Note: the PDK is modified. The flow below ran on IHP SG13G2 with a modified .lib file, in which the cells' delays, pin capacitances and power were randomly rescaled. The results are therefore not those of the original IHP SG13G2. The other PDK files (.lef, .gds, wire RC) are unchanged.

**src/rtl/lamp_frame_decoder_pkg.sv**
```systemverilog
// Shared constants and types for the lamp scan decoder.
package lamp_pkg;
  localparam int LAMP_COUNT  = 16;
  localparam int LAMP_ADDR_W = 4;

  typedef enum logic {HUNT, ASSEMBLE} lamp_dec_state_t;
endpackage

```
**src/rtl/lamp_frame_decoder_if.sv**
```systemverilog
// Lamp stream in, published frame and status out.
interface lamp_frame_decoder_if;
  import lamp_pkg::*;

  logic [LAMP_ADDR_W-1:0] encoder_in;
  logic                   enable_in;
  logic [LAMP_COUNT-1:0]  lamp_out;
  logic                   frame_done;
  logic                   seq_err;
  logic                   locked;

  modport master (
    output encoder_in, enable_in,
    input  lamp_out, frame_done, seq_err, locked
  );

  modport slave (
    input  encoder_in, enable_in,
    output lamp_out, frame_done, seq_err, locked
  );
endinterface

```
**src/rtl/lamp_frame_decoder_watchdog.sv**
```systemverilog
// Frame watchdog: saturating up-counter, expires when no kick arrives for TIMEOUT_CYCLES.
module lamp_watchdog #(
  parameter int TIMEOUT_CYCLES = 64
) (
  input  logic clk,
  input  logic reset,
  input  logic kick,
  output logic expired
);
  localparam int CNT_W = $clog2(TIMEOUT_CYCLES + 1);
  localparam logic [CNT_W-1:0] LIMIT = CNT_W'(TIMEOUT_CYCLES);

  logic [CNT_W-1:0] cnt_q, cnt_d;

  always_comb begin
    cnt_d = cnt_q;
    if (kick)
      cnt_d = '0;
    else if (cnt_q != LIMIT)
      cnt_d = cnt_q + 1'b1;
  end

  // Flags the edge on which the count lands on LIMIT; a kick on that edge wins.
  assign expired = !kick && (cnt_q == LIMIT - 1'b1);

  always_ff @(posedge clk or negedge reset) begin
    if (!reset)
      cnt_q <= '0;
    else
      cnt_q <= cnt_d;
  end
endmodule

```
**src/rtl/lamp_frame_decoder.sv**
```systemverilog
// Rebuilds the 16-lamp vector from the (address, enable) stream and publishes whole frames.
//   state    | meaning
//   HUNT     | waiting for address 0 to start a frame
//   ASSEMBLE | collecting addresses in strict order into the shadow register
module lamp_frame_decoder
  import lamp_pkg::*;
#(
  parameter int TIMEOUT_CYCLES = 64
) (
  input logic                 clk,
  input logic                 reset,
  lamp_frame_decoder_if.slave bus
);
  localparam logic [LAMP_ADDR_W-1:0] LAST_ADDR = LAMP_ADDR_W'(LAMP_COUNT - 1);

  lamp_dec_state_t        state_q, state_d;
  logic [LAMP_ADDR_W-1:0] expected_q, expected_d;
  logic [LAMP_COUNT-1:0]  shadow_q, shadow_d;
  logic [LAMP_COUNT-1:0]  lamp_q, lamp_d;
  logic                   done_q, done_d;
  logic                   err_q, err_d;
  logic                   locked_q, locked_d;
  logic                   wd_expired;

  logic [LAMP_ADDR_W-1:0] addr;
  logic                   en;

  assign addr = bus.encoder_in;
  assign en   = bus.enable_in;

  always_comb begin
    state_d    = state_q;
    expected_d = expected_q;
    shadow_d   = shadow_q;
    lamp_d     = lamp_q;
    done_d     = 1'b0;
    err_d      = 1'b0;
    locked_d   = locked_q;

    case (state_q)
      HUNT: begin
        if (addr == '0) begin
          shadow_d   = {{(LAMP_COUNT-1){1'b0}}, en};
          expected_d = LAMP_ADDR_W'(1);
          state_d    = ASSEMBLE;
        end
      end
      default: begin
        if (addr == expected_q) begin
          shadow_d[addr] = en;
          expected_d     = expected_q + 1'b1;
          if (addr == LAST_ADDR) begin
            lamp_d   = {en, shadow_q[LAMP_COUNT-2:0]};
            done_d   = 1'b1;
            locked_d = 1'b1;
          end
        end else begin
          err_d    = 1'b1;
          locked_d = 1'b0;
          // A stray 0 is treated as a fresh frame start rather than a reason to hunt.
          if (addr == '0) begin
            shadow_d   = {{(LAMP_COUNT-1){1'b0}}, en};
            expected_d = LAMP_ADDR_W'(1);
          end else begin
            shadow_d   = '0;
            expected_d = '0;
            state_d    = HUNT;
          end
        end
      end
    endcase

    if (wd_expired) begin
      lamp_d   = '0;
      locked_d = 1'b0;
    end
  end

  lamp_watchdog #(.TIMEOUT_CYCLES(TIMEOUT_CYCLES)) u_watchdog (
    .clk     (clk),
    .reset   (reset),
    .kick    (done_d),
    .expired (wd_expired)
  );

  always_ff @(posedge clk or negedge reset) begin
    if (!reset) begin
      state_q    <= HUNT;
      expected_q <= '0;
      shadow_q   <= '0;
      lamp_q     <= '0;
      done_q     <= 1'b0;
      err_q      <= 1'b0;
      locked_q   <= 1'b0;
    end else begin
      state_q    <= state_d;
      expected_q <= expected_d;
      shadow_q   <= shadow_d;
      lamp_q     <= lamp_d;
      done_q     <= done_d;
      err_q      <= err_d;
      locked_q   <= locked_d;
    end
  end

  assign bus.lamp_out   = lamp_q;
  assign bus.frame_done = done_q;
  assign bus.seq_err    = err_q;
  assign bus.locked     = locked_q;
endmodule

```
**src/flat_wrapper.sv**
```systemverilog
// flat-port wrapper written by rule: the top's interface ports become plain ports
module lamp_frame_decoder_flat import lamp_pkg::*;
#(
  parameter int TIMEOUT_CYCLES = 64
)
  (clk, reset, bus_encoder_in, bus_enable_in, bus_lamp_out, bus_frame_done, bus_seq_err, bus_locked);
  lamp_frame_decoder_if bus_i ();
  input logic clk;
  input logic reset;
  input wire logic [$bits(bus_i.encoder_in)-1:0] bus_encoder_in;
  input wire logic [$bits(bus_i.enable_in)-1:0] bus_enable_in;
  output wire logic [$bits(bus_i.lamp_out)-1:0] bus_lamp_out;
  output wire logic [$bits(bus_i.frame_done)-1:0] bus_frame_done;
  output wire logic [$bits(bus_i.seq_err)-1:0] bus_seq_err;
  output wire logic [$bits(bus_i.locked)-1:0] bus_locked;
  assign bus_i.encoder_in = bus_encoder_in;
  assign bus_i.enable_in = bus_enable_in;
  assign bus_lamp_out = bus_i.lamp_out;
  assign bus_frame_done = bus_i.frame_done;
  assign bus_seq_err = bus_i.seq_err;
  assign bus_locked = bus_i.locked;
  lamp_frame_decoder #(.TIMEOUT_CYCLES(TIMEOUT_CYCLES)) u_core (.clk(clk), .reset(reset), .bus(bus_i));
endmodule
```
**config.mk**
```make
export PLATFORM = ihp-sg13g2
export DESIGN_NAME = lamp_frame_decoder_flat
export DESIGN_NICKNAME = d
export VERILOG_FILES = /design/src/rtl/lamp_frame_decoder_pkg.sv /design/src/rtl/lamp_frame_decoder_if.sv /design/src/rtl/lamp_frame_decoder_watchdog.sv /design/src/rtl/lamp_frame_decoder.sv /design/src/flat_wrapper.sv
export SDC_FILE = /design/constraint.sdc
export NUM_CORES = 1
export LEC_CHECK = 0
export BUFFER_PORTS_ARGS = -buffer_cell sg13g2_buf_2
export CAP_MARGIN = 25
export CORE_ASPECT_RATIO = 1.4
export CORE_MARGIN = 20
export CORE_UTILIZATION = 28
export CTS_BUF_LIST = sg13g2_buf_16
export DETAILED_ROUTE_END_ITERATION = 16
export LIB_FILES = /design/modified/sg13g2_stdcell_typ_1p20V_25C.lib
export PLACE_DENSITY_LB_ADDON = 0.2
export SYNTH_ARGS = -nofsm -noshare
export SYNTH_HDL_FRONTEND = slang
export SYNTH_SLANG_ARGS = --single-unit
```
**constraint.sdc**
```tcl
create_clock -name clk -period 1.65 [get_ports clk]
set_input_delay 0.0825 -clock clk [delete_from_list [all_inputs] [get_ports clk]]
set_output_delay 0.0825 -clock clk [all_outputs]
set_load 0.01 [all_outputs]
```
**ihp-sg13g2_excerpts/config.mk**
```make
# From ihp-sg13g2/config.mk (excerpt)
# The design's config.mk overrides what is set with ?=.
export DONT_USE_CELLS += \
sg13g2_lgcp_1 \
sg13g2_sighold \
sg13g2_slgcp_1 \
sg13g2_dfrbp_2
export MIN_ROUTING_LAYER    ?= Metal2
export MAX_ROUTING_LAYER    ?= Metal5
```
**ihp-sg13g2_excerpts/tech.lef**
```lef
# From ihp-sg13g2/lef/sg13g2_tech.lef (excerpt)
LAYER Metal2
  TYPE ROUTING ;
  DIRECTION VERTICAL ;
  PITCH 0.48 ;
  WIDTH 0.20 ;
END Metal2
LAYER Metal3
  TYPE ROUTING ;
  DIRECTION HORIZONTAL ;
  PITCH 0.42 ;
  WIDTH 0.20 ;
END Metal3
LAYER Metal4
  TYPE ROUTING ;
  DIRECTION VERTICAL ;
  PITCH 0.48 ;
  WIDTH 0.20 ;
END Metal4
LAYER Metal5
  TYPE ROUTING ;
  DIRECTION HORIZONTAL ;
  PITCH 0.42 ;
  WIDTH 0.20 ;
END Metal5
# From ihp-sg13g2/lef/sg13g2_stdcell.lef (excerpt)
SITE CoreSite
  CLASS CORE ;
  SIZE 0.48 BY 3.78 ;
END CoreSite
```
**ihp-sg13g2_excerpts/setRC.tcl**
```tcl
# From ihp-sg13g2/setRC.tcl (excerpt)
# kohm/um and pF/um, for estimates until the routed wires are extracted.
set_layer_rc -layer Metal2 -resistance 2.53519E-03 -capacitance 1.69121E-04
set_layer_rc -layer Metal3 -resistance 1.54329E-03 -capacitance 1.82832E-04
set_layer_rc -layer Metal4 -resistance 6.31424E-04 -capacitance 1.66454E-04
set_layer_rc -layer Metal5 -resistance 6.84051E-04 -capacitance 8.57431E-05
set_wire_rc -signal -resistance 2.07259E-03 -capacitance 1.73072E-04
set_wire_rc -clock -resistance 2.48603E-03 -capacitance 1.44812E-04
```
**ihp-sg13g2_excerpts/modified/cells.lib**
```liberty
/* modified .lib: these are not the original PDK's values */
/* Excerpt of the modified library that the flow read. Cells: for some kinds of gate, the type with
   the most instances after synthesis. It also covers part of the worst setup path after layout.
   Some of that path's arcs have their delay table, with only the index points near the path's slews
   and loads. Where several tables fit an arc's edges, the slowest sets its delay; tables that set
   no delay on this path are left out. Further tables are examples, with their first few index
   points only. Everything else is left out. */
/* /design/modified/sg13g2_stdcell_typ_1p20V_25C.lib (modified) */
library (sg13g2_stdcell_typ_1p20V_25C) {
  delay_model : table_lookup;
  capacitive_load_unit (1,pf);
  leakage_power_unit : "1pW";
  time_unit : "1ns";
  voltage_unit : "1V";
  nom_voltage : 1.2;
  power_lut_template (POWER_7x7ds1) {
    variable_1 : input_transition_time;
    variable_2 : total_output_net_capacitance;
  }
  lu_table_template (TIMING_DELAY_7x7ds1) {
    variable_1 : input_net_transition;
    variable_2 : total_output_net_capacitance;
  }
  power_lut_template (passive_POWER_7x1ds1) {
    variable_1 : input_transition_time;
  }
  cell (sg13g2_a21oi_1) {
    area : 9.072;
    cell_leakage_power : 188.887;
    pin (Y) {
      direction : "output";
      function : "!((A1*A2)+B1)";
      timing () {
        related_pin : "A1";
        timing_sense : negative_unate;
        timing_type : combinational;
        cell_rise (TIMING_DELAY_7x7ds1) {
          index_1 ("0.0186, 0.0966");
          index_2 ("0.001, 0.0234");
          values ( \
            "0.0351826, 0.134027", \
            "0.0544859, 0.158371" \
          );
        }
      }
    }
    pin (A1) {
      direction : "input";
      capacitance : 0.00334545;
    }
    pin (A2) {
      direction : "input";
      capacitance : 0.00338493;
    }
    pin (B1) {
      direction : "input";
      capacitance : 0.0031949;
    }
  }
  cell (sg13g2_and2_1) {
    area : 9.072;
    cell_leakage_power : 196.782;
    pin (X) {
      direction : "output";
      function : "(A*B)";
      timing () {
        related_pin : "A";
        timing_sense : positive_unate;
        timing_type : combinational;
        cell_rise (TIMING_DELAY_7x7ds1) {
          index_1 ("0.0186, 0.0966");
          index_2 ("0.001, 0.0234");
          values ( \
            "0.0450823, 0.0918558", \
            "0.0669713, 0.114407" \
          );
        }
      }
    }
    pin (A) {
      direction : "input";
      capacitance : 0.00251713;
    }
    pin (B) {
      direction : "input";
      capacitance : 0.00251076;
    }
  }
  cell (sg13g2_buf_1) {
    area : 7.2576;
    cell_leakage_power : 131.277;
    pin (X) {
      direction : "output";
      function : "A";
      timing () {
        related_pin : "A";
        timing_sense : positive_unate;
        timing_type : combinational;
        cell_rise (TIMING_DELAY_7x7ds1) {
          index_1 ("0.0966, 0.174, 0.3294, 0.6408");
          index_2 ("0.001, 0.0234, 0.039");
          values ( \
            "0.101229, 0.182058, 0.235307", \
            "0.126621, 0.20835, 0.261498", \
            "0.162148, 0.247299, 0.300347", \
            "0.209908, 0.30379, 0.356383" \
          );
        }
      }
    }
    pin (A) {
      direction : "input";
      capacitance : 0.00242183;
    }
  }
  cell (sg13g2_dfrbpq_1) {
    area : 48.9888;
    cell_leakage_power : 643.25;
    pin (Q) {
      direction : "output";
      function : "IQ";
      timing () {
        related_pin : "CLK";
        timing_sense : non_unate;
        timing_type : rising_edge;
        cell_fall (TIMING_DELAY_7x7ds1) {
          index_1 ("0.0186, 0.0966, 0.174");
          index_2 ("0.001, 0.0234");
          values ( \
            "0.135771, 0.184024", \
            "0.168867, 0.217231", \
            "0.191116, 0.239454" \
          );
        }
      }
    }
    pin (CLK) {
      direction : "input";
      capacitance : 0.0025758;
      internal_power () {
        rise_power (passive_POWER_7x1ds1) {
          index_1 ("0.0186, 0.0966");
          values ( \
            "0.00563387, 0.00543685" \
          );
        }
      }
    }
    pin (D) {
      direction : "input";
      capacitance : 0.00132025;
    }
    pin (RESET_B) {
      direction : "input";
      capacitance : 0.00473059;
    }
    ff (IQ,IQN) {
      clear : "RESET_B'";
      clocked_on : "CLK";
      next_state : "D";
    }
  }
  cell (sg13g2_inv_1) {
    area : 5.4432;
    cell_leakage_power : 102.695;
    pin (Y) {
      direction : "output";
      function : "!(A)";
      timing () {
        related_pin : "A";
        timing_sense : negative_unate;
        timing_type : combinational;
        cell_rise (TIMING_DELAY_7x7ds1) {
          index_1 ("0.0186, 0.0966");
          index_2 ("0.001, 0.0234");
          values ( \
            "0.0158348, 0.0653706", \
            "0.0306717, 0.0980818" \
          );
        }
      }
    }
    pin (A) {
      direction : "input";
      capacitance : 0.00312552;
    }
  }
  cell (sg13g2_mux2_1) {
    area : 18.144;
    cell_leakage_power : 413.85;
    pin (X) {
      direction : "output";
      function : "(!S*A0)+(S*A1)";
      timing () {
        related_pin : "A0";
        timing_sense : positive_unate;
        timing_type : combinational;
        cell_rise (TIMING_DELAY_7x7ds1) {
          index_1 ("0.0186, 0.0966, 0.174");
          index_2 ("0.001, 0.0234");
          values ( \
            "0.0614324, 0.116346", \
            "0.0890472, 0.144219", \
            "0.107839, 0.163705" \
          );
        }
      }
      internal_power () {
        related_pin : "S";
        rise_power (POWER_7x7ds1) {
          index_1 ("0.0186, 0.0966, 0.174");
          index_2 ("0.001, 0.0234, 0.039");
          values ( \
            "0.00635374, 0.00662016, 0.00663941", \
            "0.0062898, 0.00654271, 0.00658359", \
            "0.00626796, 0.00647131, 0.00651443" \
          );
        }
      }
    }
    pin (A0) {
      direction : "input";
      capacitance : 0.00208541;
    }
    pin (A1) {
      direction : "input";
      capacitance : 0.00216346;
    }
    pin (S) {
      direction : "input";
      capacitance : 0.00378773;
    }
  }
  cell (sg13g2_nand2_1) {
    area : 7.2576;
    cell_leakage_power : 95.0574;
    pin (Y) {
      direction : "output";
      function : "!(A*B)";
    }
    pin (A) {
      direction : "input";
      capacitance : 0.00256848;
    }
    pin (B) {
      direction : "input";
      capacitance : 0.00265053;
    }
  }
  cell (sg13g2_nand4_1) {
    area : 10.8864;
    pin (Y) {
      direction : "output";
      function : "!(A*B*C*D)";
      timing () {
        related_pin : "B";
        timing_sense : negative_unate;
        timing_type : combinational;
        cell_fall (TIMING_DELAY_7x7ds1) {
          index_1 ("0.0966, 0.174");
          index_2 ("0.001, 0.0234");
          values ( \
            "0.0815678, 0.236229", \
            "0.0970502, 0.26174" \
          );
        }
      }
    }
    pin (A) {
      direction : "input";
      capacitance : 0.00255522;
    }
    pin (B) {
      direction : "input";
      capacitance : 0.0026792;
    }
    pin (C) {
      direction : "input";
      capacitance : 0.00269587;
    }
    pin (D) {
      direction : "input";
      capacitance : 0.00266941;
    }
  }
  cell (sg13g2_nor2b_1) {
    area : 9.072;
    cell_leakage_power : 153.704;
    pin (Y) {
      direction : "output";
      function : "!(A+!B_N)";
    }
    pin (A) {
      direction : "input";
      capacitance : 0.00318659;
    }
    pin (B_N) {
      direction : "input";
      capacitance : 0.00246986;
    }
  }
  cell (sg13g2_nor4_2) {
    area : 21.7728;
    pin (Y) {
      direction : "output";
      function : "!(A+B+C+D)";
      timing () {
        related_pin : "B";
        timing_sense : negative_unate;
        timing_type : combinational;
        cell_rise (TIMING_DELAY_7x7ds1) {
          index_1 ("0.0186, 0.0966");
          index_2 ("0.001, 0.0468");
          values ( \
            "0.0936338, 0.335464", \
            "0.115959, 0.358959" \
          );
        }
      }
    }
    pin (A) {
      direction : "input";
      capacitance : 0.00627718;
    }
    pin (B) {
      direction : "input";
      capacitance : 0.0062317;
    }
    pin (C) {
      direction : "input";
      capacitance : 0.00618255;
    }
    pin (D) {
      direction : "input";
      capacitance : 0.00603203;
    }
  }
  cell (sg13g2_o21ai_1) {
    area : 9.072;
    cell_leakage_power : 129.173;
    pin (Y) {
      direction : "output";
      function : "!((A1+A2)*B1)";
      timing () {
        related_pin : "B1";
        timing_sense : negative_unate;
        timing_type : combinational;
        when : "(!A1 * A2)";
        cell_rise (TIMING_DELAY_7x7ds1) {
          index_1 ("0.0186, 0.0966");
          index_2 ("0.001, 0.0234");
          values ( \
            "0.0175616, 0.0695882", \
            "0.0334946, 0.0986615" \
          );
        }
      }
      internal_power () {
        related_pin : "B1";
        rise_power (POWER_7x7ds1) {
          index_1 ("0.0186, 0.0966");
          index_2 ("0.001, 0.0234");
          values ( \
            "0.0012946, 0.00168719", \
            "0.00117737, 0.00150676" \
          );
        }
      }
    }
    pin (A1) {
      direction : "input";
      capacitance : 0.00357384;
    }
    pin (A2) {
      direction : "input";
      capacitance : 0.00354104;
    }
    pin (B1) {
      direction : "input";
      capacitance : 0.00340221;
    }
  }
  cell (sg13g2_or3_1) {
    area : 12.7008;
    cell_leakage_power : 140.211;
    pin (X) {
      direction : "output";
      function : "(A+B+C)";
      timing () {
        related_pin : "A";
        timing_sense : positive_unate;
        timing_type : combinational;
        cell_rise (TIMING_DELAY_7x7ds1) {
          index_1 ("0.0186, 0.0966");
          index_2 ("0.001, 0.0234, 0.039");
          values ( \
            "0.0774677, 0.158636, 0.211088", \
            "0.12653, 0.208172, 0.260576" \
          );
        }
      }
    }
    pin (A) {
      direction : "input";
      capacitance : 0.00290554;
    }
    pin (B) {
      direction : "input";
      capacitance : 0.00283095;
    }
    pin (C) {
      direction : "input";
      capacitance : 0.00269145;
    }
  }
  cell (sg13g2_xor2_1) {
    area : 14.5152;
    cell_leakage_power : 194.058;
    pin (X) {
      direction : "output";
      function : "(A^B)";
      timing () {
        related_pin : "A";
        timing_sense : positive_unate;
        timing_type : combinational;
        when : "!B";
        cell_fall (TIMING_DELAY_7x7ds1) {
          index_1 ("0.0186, 0.0966, 0.174");
          index_2 ("0.001, 0.0234, 0.039");
          values ( \
            "0.0806443, 0.137255, 0.169836", \
            "0.107255, 0.164799, 0.197541", \
            "0.125141, 0.184279, 0.217247" \
          );
        }
      }
    }
    pin (A) {
      direction : "input";
      capacitance : 0.00488348;
    }
    pin (B) {
      direction : "input";
      capacitance : 0.00436527;
    }
  }
}
```
The following results are with the modified .lib, not the original.
---- After elaboration in Yosys (flattened, before gate mapping) ----
Index checks and enable logic that the tools add are counted.
word-level totals
  register bits after elaboration ......... 47
  latch bits .............................. 0
  RAM bits ................................ 0
  ROM bits ................................ 0
  bits of input ports ..................... 7
  output and inout bits ................... 19
  word-level logic and storage cells ...... 57
  memories kept ........................... 0
cells by class
  add/sub/neg operators ................... 2
  multipliers ............................. 0
  div/mod/pow operators ................... 0
  $lt $le $gt $ge ......................... 2
  eq/ne operators ......................... 5
  shift-type cells ........................ 0
  multiplexer cells ....................... 29
  bitwise operators ....................... 0
  reductions and logical operators ........ 11
operators by type and width
  kind                                                        number
  two-way mux 16 bit                                          7
  bitwise mux 16 bit                                          1
  two-way mux 1 bit                                           15
  two-way mux 7 bit                                           2
  two-way mux 4 bit                                           3
  nonzero test 2 bit                                          5
  adder 7 x 1 -> 7 bit, second input constant                 1
  equality test 7 x 6 -> 1 bit, second input constant         1
  != test 7 bit, second input constant                        1
  less-than comparator 4 x 5 -> 1 bit, second input constant  1
  adder 4 x 1 -> 4 bit, second input constant                 1
  demux 1 bit (select 4 bit)                                  1
  equality test 4 bit                                         1
  equality test 4 bit, second input constant                  1
  >= comparator 4 x 1 -> 1 bit, second input constant         1
  zero test 4 bit                                             1
  != test 3 bit, second input constant                        1
  AND reduction 3 bit                                         1
  logical AND 1 bit                                           2
  AND reduction 2 bit                                         1
  zero test 1 bit                                             1

---- Logic depth before layout (Yosys ltp) ----
  word-level depth ........................ 8
  mapped depth ............................ 6
  gate-level depth less buffers ........... 5

---- By module ----
From an unflattened synthesis, not the netlist that was laid out.
unflattened totals
  cells, all modules ...................... 241
  area, all modules ....................... 4,205.6 µm²
by module, submodules not included
  module              times used  cells each  area an instance (µm²)  seq. area each (µm²)
  lamp_frame_decoder  1           210         3,612.3                 1,910.6
  lamp_watchdog       1           31          593.3                   342.9

---- Least setup slack after synthesis ----
No wires, ideal clock.
  path kind ............................... register -> register
  start point ............................. register u_core.expected_q[1]
  end point ............................... register u_core.lamp_q[0] (netlist: u_core.bus.lamp_out[0])
  library setup time ...................... 0.102 ns
  arrival ................................. 1.034 ns
  required time ........................... 1.548 ns
  path slack .............................. 0.514 ns
  stages on the path, launching flop included .. 7
  path buffers ............................ 2
  period minus slack after synthesis ...... 1.136 ns
  cell sequence ........................... dfrbpq_1 > xor2_1 > nor4_2 > nand4_1 > buf_4 > buf_4 > mux2_1
on the way
  word-level cells in the longest chain between the ends .. 7
  elaborated cells on any way between the ends .. 10
  classes of those cells .................. eq/ne: 1; mux: 3; reduce/logical: 6
RTL lines
  element                               line                               RTL
  start: declaration                    lamp_frame_decoder.sv:17           logic [LAMP_ADDR_W-1:0] expected_q, expected_d;
  start signal: assignment              lamp_frame_decoder.sv:97           expected_q <= expected_d;
  equality test 4 bit *                 lamp_frame_decoder.sv:49           if (addr == expected_q) begin
  two-way mux 1 bit                     lamp_frame_decoder.sv:49
  two-way mux 1 bit                     lamp_frame_decoder.sv:40           case (state_q)
  zero test 1 bit                       lamp_frame_decoder_watchdog.sv:24  assign expired = !kick && (cnt_q == LIMIT - 1'b1);
  logical AND 1 bit                     lamp_frame_decoder_watchdog.sv:24
  nonzero test 2 bit (no source line)   -
  AND reduction 3 bit (no source line)  -
  end signal: assignment                lamp_frame_decoder.sv:99           lamp_q <= lamp_d;
  end: declaration                      lamp_frame_decoder.sv:19           logic [LAMP_COUNT-1:0] lamp_q, lamp_d;
Mark *: on every way between the ends. The rest lies on a longest branch, timed or not.
A chain may end at the register's enable or synchronous reset.

---- Worst setup path in the final report ----
  start point ............................. register u_core.expected_q[1]
  end point ............................... register u_core.shadow_q[4]
on the way
  word-level cells in the longest chain between the ends .. 3
RTL lines
  element                 line                      RTL
  equality test 4 bit     lamp_frame_decoder.sv:49
  two-way mux 16 bit      lamp_frame_decoder.sv:49
  two-way mux 16 bit      lamp_frame_decoder.sv:40
  end signal: assignment  lamp_frame_decoder.sv:98  shadow_q <= shadow_d;
  end: declaration        lamp_frame_decoder.sv:18  logic [LAMP_COUNT-1:0] shadow_q, shadow_d;
No other way between the ends.

---- Cells and area after synthesis, for the excerpt's cell types ----
instances and area
  library cell                   number  total area (µm²)
  dfrbpq_1                       46      2,253.5
  o21ai_1                        31      281.2
  nor2b_1                        21      190.5
  mux2_1                         17      308.4
  nand2_1                        15      108.9
  nand4_1                        11      119.8
  buf_1                          8       58.1
  xor2_1                         7       101.6
  inv_1                          5       27.2
  a21oi_1                        4       36.3
  and2_1                         3       27.2
  nor4_2                         1       21.8
  or3_1                          1       12.7
  types not in the excerpt (12)  46      448.1
  all cells                      216     3,995.3

---- Slew, load and delay along the final worst setup path ----
Loads are pin plus wire capacitance. Wire resistance can move a delay away from a plain table lookup.
start of the path
  path kind ............................... register -> register
  launch clock arrival .................... 0.2076 ns
arcs
  library cell  arc       edges         wire delay to the input (ns)  input transition (ns)  fanout  output load (pF)  arc delay (ns)  output arrival (ns)
  dfrbpq_1      CLK to Q  rise to fall  0.0000                        0.0290                 5       0.0215            0.1843          0.3919
  xor2_1        A to X    fall to fall  0.0002                        0.0648                 1       0.0072            0.1122          0.5044
  nor4_2        B to Y    fall to rise  0.0000                        0.0601                 2       0.0077            0.1411          0.6455
  buf_1         A to X    rise to rise  0.0000                        0.1119                 8       0.0366            0.2319          0.8774
  buf_1         A to X    rise to rise  0.0002                        0.1888                 6       0.0226            0.2090          1.0866
  buf_1         A to X    rise to rise  0.0002                        0.1225                 6       0.0235            0.1910          1.2778
  nand4_1       B to Y    rise to fall  0.0003                        0.1250                 1       0.0047            0.1133          1.3914
  o21ai_1       B1 to Y   fall to rise  0.0000                        0.0818                 1       0.0015            0.0319          1.4234
end of the path
  arrival ................................. 1.4234 ns
  required time ........................... 1.7520 ns
  path slack .............................. 0.3286 ns

The following results are with the modified .lib, not the original.
==> key figures <==
Route
  • Via density: 6.11
  • DRT iter0 DRCs: 107
  • DRC viols: 0
  • Routed Antenna Nets: 0
  • Final wirelength: 7.07 mm
  • Router iterations before antenna repair: 4
  • Average wire per standard cell: 26.6 um
  • Via Count: 1624

Final layout
  • Flip-flop and latch area: 2250 um^2
  • Ant diodes: 0
  • Area growth syn-to-layout: 18.3%
  • Multi-input logic area: 1620 um^2
  • Share of cells above drive strength 1: 13.9%
  • Fill cells: 902
  • Nets@finish: 273

Clocking
  • CTS max path bufs: 2
  • CTS sink count: 46
  • H-tree levels: 3
  • CTS Buf Count: 9
  • CTS tree: built
  • Post-CTS Setup Bufs: 0
  • Buffer type at the clock tree root: buf_16
  • Hold_buf cts: 0
  • Clk slew on worst S/H paths: 0.03 ns
  • Cells resized by post-CTS repair: 0
  • Clk Latency, worst-skew pair: 0.21 ns

Power and ir drop
  • LEAKAGE: 754 nW
  • Pwr Density: 425 nW/um^2
  • Worst IR Drop VDD: 2.53 mV

STA
  • RSZ-0062 raised after global routing: false
  • Setup-failing EPs final: 0
  • Setup Skew: 0.00240 ns
  • Fin. Hold Viols: 0
  • Period utilisation layout: 80.1%
  • Max_slew headroom: 86.4%
  • Fmax: 757 MHz
  • Final Hold Slack: 0.0871 ns
  • Setup TNS: 0 ns
  • Min Tclk post-route: 1.32 ns
  • Max-fanout violation count: 0
  • Least-Margin Pin Slew: 0.340 ns
  • Max-slew violations: 0

Global route
  • Tot GR Track Use: 4.06%
  • Global-route wire length before repair: 11.3 mm
  • Number of global-route vias before repair: 1697
  • Pin count of the biggest net entering global routing: 9
  • Initial antenna violation count: 0
  • Grt ovf: 0

Synthesis
  • Simple-gate share of the synthesized area: 20.6%
  • Net count after synthesis: 223
  • Unique cell type count in the Yosys netlist: 25
  • Mapped Cells: 216
  • Ys Warns: 1
  • Syn_area_per_cell: 18.5 um^2
  • Largest family of logic cells by synthesized area: simple AND/OR/NAND/NOR gates
  • XOR/XNOR share of the synthesized area: 4.00%
  • Seq/Total Area, Yosys: 56.4%
  • Post-synthesis mux area share: 7.72%
  • Compound-Gate Fraction of Synth Area: 8.22%
  • Synth Register Bits: 46
  • Cell area after synthesis: 4000 um^2

Critical path
  • Path depth of the worst reg2reg path: 7
  • Worst EP arrival: 1.42 ns
  • Worst setup EP type: register
  • Critical path peak fanout: 8
  • WP data required: 1.75 ns
  • Crit path kind: register to register
  • Critical path launch point type: register

Placed design
  • IO buf count: 25
  • Placer Congestion: 0.474
  • HPWL Detailed: 5.46 mm

Floorplan
  • Row cnt: 36
  • Core region area: 13700 um^2
  • DIE HEIGHT: 181 um
  • Initial Util: 29.3%
  • DIE AREA: 25600 um^2
  • Ports: 26
  • TAP cells: 0
  • Die width: 141 um

Run
  • Max_cap viols: 0

Status
  • Status: finished, final reports clean

Worst hold path
  • Worst hold path type: input pin to register
  • Hold path cells: 3
==> cell usage in the layout, fill, tap and decap left out <==
cell | Yosys | routed
xnor2_1 | 4 | 4
nand2_1 | 15 | 15
dfrbpq_1 | 46 | 46
nor2_1 | 16 | 16
and3_1 | 2 | 2
nand2b_1 | 3 | 3
nand3b_1 | 2 | 2
nor4_2 | 1 | 1
buf_1 | 8 | 24
a21oi_1 | 4 | 4
xor2_1 | 7 | 7
buf_16 | 0 | 9
a22oi_1 | 1 | 1
nor2b_1 | 21 | 21
inv_1 | 5 | 7
nand4_1 | 11 | 11
nor4_1 | 2 | 2
nand3_1 | 11 | 11
and2_1 | 3 | 3
nor3_2 | 1 | 1
mux2_1 | 17 | 17
or3_1 | 1 | 1
o21ai_1 | 31 | 31
or2_1 | 1 | 1
buf_2 | 1 | 26
==> metrics by stage <==
step	power (mW)	utilization, %	instances	setup slack [ns]	cell area (um^2)
final	2.01	34.6	266	0.329	4730
after global routing	2.12	34.6	266	0.220	4730
after CTS	2.04	34.6	266	0.339	4730
after detailed placement	1.11	31.6	255	0.275	4310
after global placement	1.10	31.6	255	0.285	4310
after floorplan	1.04	-	216	0.514	4000
==> per-layer routing <==
layer | track usage (%) | up-vias | wire length [um] | part of all wire [%]
Metal5 | 0 | - | 0 | 0
Metal4 | 0 | 0 | 72 | 1.0
Metal3 | 5.70 | 16 | 2800 | 40
Metal2 | 11.2 | 721 | 4190 | 59
Metal1 | - | 887 | - | -
==> critical path, stage by stage, from the launching register on <==
cell and delay [ns]:
dfrbpq_1 0.18, xor2_1 0.11, nor4_2 0.14, buf_1 0.23
buf_1 0.21, buf_1 0.19, nand4_1 0.11, o21ai_1 0.03
==> report_power, final <==
| group | switching, mW | internal, mW |
|---|---|---|
| sequential | 0.0560 | 0.837 |
| clock | 0.339 | 0.563 |
| combinational | 0.129 | 0.0833 |
| total | 0.525 | 1.48 |
==> cells in the mapped netlist (all sizes together) <==
| cell type | count | area, um^2 |
|---|---|---|
| a21oi | 4 | 36.3 |
| a22oi | 1 | 10.8 |
| and2 | 3 | 27.2 |
| and3 | 2 | 25.4 |
| buf | 11 | 96.2 |
| dfrbpq | 46 | 2250 |
| inv | 5 | 27.2 |
| mux2 | 17 | 308 |
| nand2 | 15 | 109 |
| nand2b | 3 | 27.2 |
| nand3 | 11 | 99.8 |
| nand3b | 2 | 25.4 |
| nand4 | 11 | 120 |
| nor2 | 16 | 116 |
| nor2b | 21 | 191 |
| nor3 | 1 | 16.3 |
| nor4 | 3 | 43.5 |
| o21ai | 31 | 281 |
| or2 | 1 | 9.07 |
| or3 | 1 | 12.7 |
| xnor2 | 4 | 58.1 |
| xor2 | 7 | 102 |
==> sequential cells by signal, indices dropped and copies added, names as in the netlist <==
register / cells
u_core.bus.locked: 1
u_core.expected_q: 4
u_core.bus.frame_done: 1
u_core.bus.seq_err: 1
u_core.u_watchdog.cnt_q: 7
u_core.shadow_q: 15
u_core.bus.lamp_out: 16
u_core.state_q: 1
==> path summary, 6_finish.rpt <==
| kind | startpoint | end | slack [ns] |
|---|---|---|---|
| max in group asynchronous | reset | u_core.bus.lamp_out[5] | 0.99 |
| hold / removal | bus_enable_in | u_core.shadow_q[0] | 0.09 |
| min in group asynchronous | reset | u_core.u_watchdog.cnt_q[5] | 0.28 |
| hold reg to reg | u_core.shadow_q[4] | u_core.shadow_q[4] | 0.24 |
| setup reg to reg | u_core.expected_q[1] | u_core.shadow_q[4] | 0.33 |
| setup / recovery | u_core.expected_q[1] | u_core.shadow_q[4] | 0.33 |
==> cell type report <==
class	instances	share of cell area [%]
Inverter	5	0.576
Clock buffer	9	8.63
Multi-Input combinational cell	154	34.2
Timing Repair Buffer	50	8.67
Sequential cell	46	47.7
Clock inverter	2	0.230
==> logic make-up (layout without fill, tap and decap cells) <==
logic type / Yosys count / in the layout
XOR/XNOR: 11 / 11
buffers and inverters: 16 / 66
flip-flops: 46 / 46
AND/OR/NAND/NOR: 90 / 90
multiplexers: 17 / 17
AO/OA/AOI/OAI: 36 / 36
No activity file was read; power rests on OpenSTA's default activity.
